`config.mk`:
```
export PLATFORM = ihp-sg13g2
export DESIGN_NAME = traffic_phase_controller
export DESIGN_NICKNAME = d
export VERILOG_FILES = /design/src/rtl/traffic_phase_controller.sv
export SDC_FILE = /design/constraint.sdc
export NUM_CORES = 1
export LEC_CHECK = 0
export BUFFER_PORTS_ARGS = -buffer_cell sg13g2_buf_2
export CAP_MARGIN = 0
export CELL_PAD_IN_SITES_DETAIL_PLACEMENT = 2
export CELL_PAD_IN_SITES_GLOBAL_PLACEMENT = 2
export CORE_ASPECT_RATIO = 1.1
export CORE_UTILIZATION = 38
export CTS_BUF_LIST = sg13g2_buf_2 sg13g2_buf_4 sg13g2_buf_8
export DETAILED_ROUTE_END_ITERATION = 12
export HOLD_SLACK_MARGIN = 0.06
export PLACE_DENSITY_LB_ADDON = 0.05
export REMOVE_ABC_BUFFERS = 1
export SYNTH_ARGS = -nofsm -noshare
export SYNTH_HDL_FRONTEND = slang
export SYNTH_SLANG_ARGS = --single-unit
```
`constraint.sdc`:
```
create_clock -name clk -period 1.2 [get_ports clk]
set_clock_uncertainty 0.05 [all_clocks]
set_input_delay 0.06 -clock clk [delete_from_list [all_inputs] [get_ports clk]]
set_output_delay 0.06 -clock clk [all_outputs]
set_load 0.02 [all_outputs]
```
`src/rtl/traffic_phase_controller.sv`:
```
// Two-road intersection phase sequencer with a pedestrian walk lamp.
// Runs a demand-actuated day cycle and a flashing night mode.
module traffic_phase_controller #(
  parameter int unsigned MAIN_GREEN_S = 20,
  parameter int unsigned SIDE_GREEN_S = 10,
  parameter int unsigned YELLOW_S     = 3,
  parameter int unsigned ALL_RED_S    = 2
) (
  input  logic       clk,
  input  logic       rst_n,
  input  logic       sec_tick,
  input  logic       day_mode,
  input  logic       side_request,
  input  logic       ped_request,
  output logic [2:0] main_light,
  output logic [2:0] side_light,
  output logic       walk
);

  typedef enum logic [2:0] {
    ALL_RED_B,
    MAIN_GREEN,
    MAIN_YELLOW,
    ALL_RED_A,
    SIDE_GREEN,
    SIDE_YELLOW,
    NIGHT_FLASH
  } state_t;

  localparam logic [7:0] LP_MG_MIN  = 8'(MAIN_GREEN_S);
  localparam logic [7:0] LP_SG_LAST = 8'(SIDE_GREEN_S - 1);
  localparam logic [7:0] LP_Y_LAST  = 8'(YELLOW_S - 1);
  localparam logic [7:0] LP_AR_LAST = 8'(ALL_RED_S - 1);

  localparam logic [2:0] LP_RED = 3'b100;
  localparam logic [2:0] LP_YEL = 3'b010;
  localparam logic [2:0] LP_GRN = 3'b001;

  state_t     r_state;
  state_t     w_next;
  logic [7:0] r_tmr;
  logic       r_req;
  logic       r_fl;
  logic       w_entry;
  logic       w_min_done;

  assign w_entry    = (w_next != r_state);
  assign w_min_done = (r_tmr >= LP_MG_MIN);

  always_ff @(posedge clk or negedge rst_n) begin
    if (!rst_n) begin
      r_state <= ALL_RED_B;
      r_tmr   <= '0;
      r_req   <= 1'b0;
      r_fl    <= 1'b0;
    end else begin
      r_state <= w_next;

      if (w_entry) begin
        r_tmr <= '0;
      end else if (sec_tick && (r_tmr != '1)) begin
        r_tmr <= r_tmr + 8'd1;
      end

      // Entering side green serves the request; a request seen in that same cycle is absorbed.
      if (w_entry && (w_next == SIDE_GREEN)) begin
        r_req <= 1'b0;
      end else if (side_request || ped_request) begin
        r_req <= 1'b1;
      end

      if (w_entry && (w_next == NIGHT_FLASH)) begin
        r_fl <= 1'b0;
      end else if ((r_state == NIGHT_FLASH) && sec_tick) begin
        r_fl <= ~r_fl;
      end
    end
  end

  always_comb begin
    w_next     = r_state;
    main_light = LP_RED;
    side_light = LP_RED;
    walk       = 1'b0;
    case (r_state)
      ALL_RED_B: begin
        if (sec_tick && (r_tmr == LP_AR_LAST)) w_next = MAIN_GREEN;
      end
      MAIN_GREEN: begin
        main_light = LP_GRN;
        // A pending request wins over the night fallback.
        if (w_min_done) begin
          if (r_req)          w_next = MAIN_YELLOW;
          else if (!day_mode) w_next = NIGHT_FLASH;
        end
      end
      MAIN_YELLOW: begin
        main_light = LP_YEL;
        if (sec_tick && (r_tmr == LP_Y_LAST)) w_next = ALL_RED_A;
      end
      ALL_RED_A: begin
        if (sec_tick && (r_tmr == LP_AR_LAST)) w_next = SIDE_GREEN;
      end
      SIDE_GREEN: begin
        side_light = LP_GRN;
        walk       = 1'b1;
        if (sec_tick && (r_tmr == LP_SG_LAST)) w_next = SIDE_YELLOW;
      end
      SIDE_YELLOW: begin
        side_light = LP_YEL;
        if (sec_tick && (r_tmr == LP_Y_LAST)) w_next = ALL_RED_B;
      end
      NIGHT_FLASH: begin
        main_light = {1'b0, r_fl, 1'b0};
        side_light = {r_fl, 2'b00};
        if (sec_tick && day_mode) w_next = ALL_RED_B;
      end
      default: begin
        w_next = ALL_RED_B;
      end
    endcase
  end

endmodule

```
; ---- After elaboration in Yosys (flattened, before gate mapping)
; Index checks and enable logic that the tools add are counted.
[classes]
n_mux = 19
reduce_logical = 13
order_cmp = 1
addsub = 1
bitwise = 1
n_eq_ne = 13
[ops]
columns = operator, count
row1 = two-way mux 3 bit, 9
row2 = one-hot mux 3 bit (7 select lines), 1
row3 = one-hot mux 3 bit (3 select lines), 2
row4 = two-way mux 8 bit, 2
row5 = "== test 3 bit, second input constant", 5
row6 = "adder 8 x 1 -> 8 bit, second input constant", 1
row7 = "== test 8 x 1 -> 1 bit, second input constant", 1
row8 = "== test 8 x 2 -> 1 bit, second input constant", 1
row9 = "== test 8 x 4 -> 1 bit, second input constant", 1
row10 = ">= comparator 8 x 5 -> 1 bit, second input constant", 1
row11 = logical AND 1 bit, 8
row12 = "inequality test 8 bit, second input constant", 1
row13 = "== test 3 x 2 -> 1 bit, second input constant", 2
row14 = nonzero test 2 bit, 3
row15 = two-way mux 1 bit, 5
row16 = "== test 3 x 1 -> 1 bit, second input constant", 1
row17 = logical NOT 3 bit, 1
row18 = inequality test 3 bit, 1
row19 = logical OR 1 bit, 1
row20 = NOT 1 bit, 1
[totals]
elab_cells = 52
reg_bits = 13

; ---- Depth between registers and ports, before layout
; Gate-level depths: netlist (run 1).
[logic_depth]
depth_word = 7
mapped_depth = 8
ltp_nobuf = 6

; ---- Worst setup path after synthesis (run 1)
; No wires, ideal clock.
[synth_timing]
path_kind = flip-flop to flip-flop
from = register r_tmr[7]
to = register r_tmr[0]
path_slack_ns = 0.160
synth_period_minus_slack_ns = 1.040
arrival_time_ns = 0.859
setup_time_ns = 0.131
stages_incl_launch_ff = 6
n_path_buf = 0
cell_sequence = dfrbpq_1 -> nor3_2 -> and4_1 -> nand2b_2 -> a221oi_1 -> nor4_1
[synth_via]
elab_chain_cells = 6
word_cells_on_any_way = 19
cone_classes = order compare: 1 / eq/ne: 5 / mux: 8 / reduce/logical: 5
[synth_lines]
columns = item, line_no
row1 = "start, declared", 41  ; logic [7:0] r_tmr;
row2 = "start signal, assigned", 62  ; r_tmr <= r_tmr + 8'd1;
row3 = "parallel branches: the longest is 6 deep, another holds >= comparator 8 x 5 -> 1 bit", -
; Parallel ways; which one is timed is not known.
; A chain may end at the register's enable or synchronous reset.

; ---- Worst setup path after layout (run 1)
[layout_timing]
from = register r_state[2]
to = register r_tmr[0]
[layout_via]
elab_chain_cells = 6
word_cells_on_any_way = 20
cone_classes = eq/ne: 7 / mux: 11 / reduce/logical: 2
[layout_lines]
columns = item, line_no
row1 = "start, declared", 39  ; state_t r_state;
row2 = "start signal, assigned", 57  ; r_state <= w_next;
row3 = two-way mux 3 bit, 94  ; else if (!day_mode) w_next = NIGHT_FLASH;
row4 = two-way mux 3 bit, 93  ; if (r_req) w_next = MAIN_YELLOW;
row5 = two-way mux 3 bit, 92  ; if (w_min_done) begin
row6 = one-hot mux 3 bit (7 select lines), 85  ; case (r_state)
row7 = inequality test 3 bit (*), 47  ; assign w_entry = (w_next != r_state);
row8 = two-way mux 8 bit or nonzero test 2 bit (tied branches), -
; Every way passes the cells marked *; elsewhere a longest branch is shown, timed or not.

==> flow_summary.toml, run 1 <==
[setup_path]
crit_arrival_ns = 1.13
crit_required_ns = 1.21
endpoint_kind = "flop"
path_class = "flop to flop"
timing.rr.end = "r_tmr[0]$_DFFE_PN0P_"
ff2ff_setup_slack_ns = 0.08
startpoint_type = "flop"
path_max_fanout = 8
r2r_start = "r_state[2]$_DFF_PN0_"
reg2reg_depth = 6

[clock_network]
numCtsBuffers = 3
h-tree-depth = 1
cts_root_buffer = "buf_2"
cts.clk_slew.worst_paths_ns = 0.09
clockBufferDepth = 2
cts.sinks = 13
clkLatencyLatePin_ns = 0.19
cts_tree = "done"

[global_routing]
grt_pass1_vias = 917
antenna_found_initial = 0
grt_pass1_wl_um = 5880
grt_max_degree = 9
overflow = 0
grt_usage_pct = 5.40

[placed_design]
place_inst = 132
gp_congestion = 0.450
io_buffers = 12
placed_cell_area_um2 = 1750
dp_hpwl_um = 2860

[floorplanning]
core-area_um2 = 3950
die_w_um = 97.1
initial_core_util_pct = 40.9
io_pins = 13
placement_rows = 17
die_h_um = 103
nWellTaps = 0
dieArea_um2 = 10000

[route]
first_iter_violations = 108
wl_per_cell_um = 25.7
drc = 0
first_pass_iters = 4
ant_nets = 0
num_vias = 852
viasPerCell = 6.04
routed_wl_um = 3620

[min_path]
worstHoldPathCells = 3
hold_path.class = "primary input to flop"
hp-start = "ped_request"
min_to = "r_req$_DFFE_PN0P_"

[yosys]
ys.warnings.count = 1
ys_ff_latch = 13
postSynthCellCount = 111
yosysSeqAreaShare_pct = 39.5
synth_cell_types = 28
syn-cell-area_um2 = 1610
syn_avg_cell_area_um2 = 14.5

[timing]
timing.hold.ws_ns = 0.0941
slew_violations = 0
slew_headroom_pct = 89.8
finalSetupTns_ns = 0
max_freq_ghz = 0.894
final.min_clock_period_ns = 1.12
hold_viol = 0
finalSetupViolCount = 0
worstMarginPinSlew_ns = 0.257
drv_fanout = 0
finalCritPeriodShare_pct = 93.2

[cells_and_area]
nNetsFinal = 148
diodes = 0
final_util_pct = 48.0
drive_above_1_share_pct = 24.8
fin_area_um2 = 1900
synthToLayoutAreaGrowth_pct = 17.5
multi_input_area_um2 = 893
fillers = 273
fin_cells = 141
regArea_um2 = 648

[pwr]
seq_power_share_pct = 47.9
p_clk_share_pct = 8.0
power_switching_uw = 655
powerDensity_nw_per_um2 = 981
share_comb_of_total_power_pct = 44.1
power.share.switching_pct = 35.2
p_int_uw = 1210
p_leak_uw = 0.132
ir_drop_mv = 3.70

[run]
drv_cap = 0

[outcome]
status = "complete, no violations"
[state kept, by name, indices dropped and copies added (netlist names)]
| signal | flops |
|---|---|
| r_state | 3 |
| r_req | 1 |
| r_tmr | 8 |
| r_fl | 1 |
[area by class of cell]
class                      instances  share of cell area [%]
inverter                           4                    1.15
timing repair buffer              33                    15.9
clock inverter                     1                   0.287
sequential                        13                    34.2
multi-input combinational         87                    47.1
clock buffer                       3                    1.44
[metrics by stage]
| step | power, uW | setup WS, ns |
|---|---|---|
| final | 1860 | 0.0820 |
| after global routing | 1990 | -0.0209 |
| after CTS | 1800 | 0.0151 |
| after detailed placement | 1630 | 0.0159 |
| after global placement | 1600 | 0.0678 |
| after floorplan | 1330 | 0.0891 |
[Yosys cell counts, drive strengths merged]
library cell | number | area share, %
xor2 | 3 | 2.7
nand3 | 7 | 3.9
xnor2 | 2 | 1.8
nor3 | 4 | 2.7
nand2 | 8 | 3.6
or4 | 1 | 0.90
o21ai | 10 | 5.6
nand2b | 7 | 4.3
a21oi | 6 | 3.4
a22oi | 1 | 0.67
or3 | 1 | 0.79
nor2b | 4 | 2.2
nand4 | 5 | 3.4
inv | 4 | 1.3
a221oi | 1 | 0.90
buf | 7 | 6.3
and2 | 7 | 3.9
and3 | 4 | 3.1
nor4 | 3 | 2.0
nor2 | 11 | 4.9
dfrbpq | 13 | 39
and4 | 2 | 1.9
[timing repair]
item,CTS,global route
gates cloned,0,0
endpoints found under the setup margin,2,8
pin swaps,1,2
resized for setup,1,14
hold buffers,2,0
endpoints found under the hold margin,6,0
setup buffers,1,3
[layer usage]
metal | wire (um) | up-vias | GRT usage, % | part of all wire (%)
Metal5 | 0 | - | 0 | 0
Metal4 | 42 | 0 | 0 | 1.2
Metal3 | 1380 | 6 | 7.18 | 38
Metal2 | 2200 | 391 | 15.5 | 61
Metal1 | - | 455 | - | -
[cell families after synthesis]
| group | synth area share, % |
|---|---|
| XOR/XNOR | 4.50 |
| flip-flops | 39.5 |
| AO/OA/AOI/OAI | 10.6 |
| AND/OR/NAND/NOR | 37.8 |
| buffers and inverters | 7.65 |
[power groups by stage]
stage	combinational (uW)	sequential, uW	clock [uW]
floorplan	441	884	0
global placement	728	874	0
detailed placement	750	883	0
CTS	774	873	151
global route	907	912	170
finish	820	891	149
[placed cells by master (no fill, tap or decap), types with 6 or more instances in the layout]
cell type	instances
o21ai_1	10
nand3_1	7
and2_1	6
buf_1	15
nand2_1	7
nor2_1	11
dfrbpq_2	6
buf_2	18
dfrbpq_1	7
[worst max-delay path: stages (launching register included)]
cell and delay (ns):
dfrbpq_2 0.26, nand2b_2 0.13, nor3_1 0.05, o21ai_1 0.14
a221oi_1 0.10, buf_2 0.12, nor4_2 0.14
[worst max path at each step]
stage                                     from  slack (ns)                    to
after floorplan           r_tmr[7]$_DFFE_PN0P_        0.09  r_tmr[0]$_DFFE_PN0P_
after global placement    r_tmr[6]$_DFFE_PN0P_        0.07  r_tmr[0]$_DFFE_PN0P_
after detailed placement  r_state[1]$_DFF_PN0_        0.02  r_tmr[0]$_DFFE_PN0P_
after CTS                 r_tmr[6]$_DFFE_PN0P_        0.02  r_tmr[0]$_DFFE_PN0P_
after global routing      r_state[2]$_DFF_PN0_       -0.02  r_tmr[3]$_DFFE_PN0P_
final                     r_state[2]$_DFF_PN0_        0.08  r_tmr[0]$_DFFE_PN0P_
(Power assumes the default switching activity.)
==> run 2, diff against run 1 <==
CTS_BUF_LIST = sg13g2_buf_8   (was sg13g2_buf_2 sg13g2_buf_4 sg13g2_buf_8)
==> run 2 against run 1 <==
  * Largest cell class unchanged
  * Critical endpoint unchanged
  * Cell count is 1.4% lower
  * Largest power group unchanged
  * Setup slack lost 0.031 ns
  * Sequential power down 0.4%
  * First-iteration DRC count down 33%
==> flow_summary.toml, run 2 (synthesis results as in run 1) <==
[floorplanning]
nWellTaps = 0
die_w_um = 97.1
io_pins = 13
dieArea_um2 = 10000
placement_rows = 17
initial_core_util_pct = 40.9
core-area_um2 = 3950
die_h_um = 103

[cells_and_area]
nNetsFinal = 146
drive_above_1_share_pct = 20.1
regMostFlops = "r_tmr"
final_cell_mix = "buf_2 (15), buf_1 (15), nor2_1 (11), dfrbpq_1 (11), o21ai_1 (10)"
largest_reg_flops = 8
reg_top3 = "r_tmr: 8 flops, r_state: 3 flops"
fin_area_um2 = 1880
diodes = 0
synthToLayoutAreaGrowth_pct = 16.3

[global_routing]
top_usage_layer = "Metal2"
overflow = 0
grt_max_degree = 9
grt_pass1_wl_um = 5830
grt_usage_pct = 5.35
grtUsagemetal4_pct = 0
antenna_found_initial = 0
metal2_usage_pct = 15.4
grt_pass1_vias = 904
grt_use_metal3_pct = 7.07

[outcome]
status = "complete, no violations"

[route]
routed_wl_um = 3610
drc = 0
wl_per_cell_um = 26.0
num_vias = 874
first_iter_violations = 72
viasPerCell = 6.29
first_pass_iters = 4
ant_nets = 0

[setup_path]
path_max_fanout = 6
startpoint_type = "flop"
path_class = "flop to flop"
endpoint_kind = "flop"
crit_arrival_ns = 1.09
crit_required_ns = 1.14

[timing]
max_freq_ghz = 0.870
finalCritPeriodShare_pct = 95.8
drv_fanout = 0
final.min_clock_period_ns = 1.15
hold_viol = 0
worstMarginPinSlew_ns = 0.245
slew_violations = 0
timing.hold.ws_ns = 0.101
finalSetupViolCount = 0
slew_headroom_pct = 90.2

[clock_network]
cts_tree = "done"
cts.clk_slew.worst_paths_ns = 0.03
cts_root_buffer = "buf_8"
clockBufferDepth = 2
numCtsBuffers = 3
h-tree-depth = 1
clkLatencyLatePin_ns = 0.13
cts.sinks = 13
cts_hold_buffers = 0

[placed_design]
dp_hpwl_um = 2860
placed_cell_area_um2 = 1750
gp_congestion = 0.450
io_buffers = 12

[run]
drv_cap = 0

[min_path]
hold_path.class = "primary input to asynchronous set/reset pin"

[pwr]
p_leak_uw = 0.132
ir_drop_mv = 10.6
powerDensity_nw_per_um2 = 1060
==> run 2: cell type report <==
| class | instances | area (um^2) |
|---|---|---|
| fill | 282 | 2070 |
| multi-input combinational | 87 | 869 |
| sequential | 13 | 640 |
| timing repair buffer | 31 | 269 |
| clock buffer | 3 | 70.8 |
| inverter | 4 | 21.8 |
| clock inverter | 1 | 5.44 |
==> run 2: per-stage QoR <==
stage / setup WS [ns] / cells / util, % / setup TNS (ns) / total power (uW)
after global placement: 0.0678 / 132 / 44.4 / 0 / 1600
after floorplan: 0.0891 / 104 / - / 0 / 1330
after detailed placement: 0.0159 / 132 / 44.4 / 0 / 1630
final: 0.0505 / 139 / 47.5 / 0 / 1980
after global routing: -0.0299 / 139 / 47.5 / -0.0628 / 2110
after CTS: 0.00559 / 136 / 46.3 / 0 / 1940
==> run 2: timing repair <==
| item | in CTS | in global routing |
|---|---|---|
| setup buffers | 0 | 3 |
| gates resized for setup | 0 | 8 |
| endpoints found under the setup margin | 0 | 6 |
==> run 2: power breakdown <==
group          internal (uW)  total (uW)  switching, uW
clock                    187         298            111
combinational            350         795            445
sequential               777         887            110
==> run 2: worst max-delay path: stages (launching register included) <==
cell	delay [ns]
dfrbpq_2	0.22
buf_1	0.11
nand2b_1	0.08
a22oi_1	0.09
nand2b_2	0.11
a221oi_1	0.09
buf_2	0.11
nor4_1	0.15
==> run 2: worst paths after layout <==
check,startpoint,endpoint,slack (ns),depth (start not counted)
setup / recovery,r_state[2]$_DFF_PN0_,r_tmr[0]$_DFFE_PN0P_,0.05,7
max in group asynchronous,rst_n,r_tmr[2]$_DFFE_PN0P_,0.68,2
hold / removal,rst_n,r_state[2]$_DFF_PN0_,0.10,1
min in group clk,sec_tick,r_tmr[0]$_DFFE_PN0P_,0.12,3
hold reg to reg,r_tmr[4]$_DFFE_PN0P_,r_tmr[4]$_DFFE_PN0P_,0.29,2
setup reg to reg,r_state[2]$_DFF_PN0_,r_tmr[0]$_DFFE_PN0P_,0.05,7
==> run 2: metal layers <==
metal,vias up,routed length [um]
Metal1,454,-
Metal3,21,1320
Metal5,-,0
Metal2,399,2180
Metal4,0,110
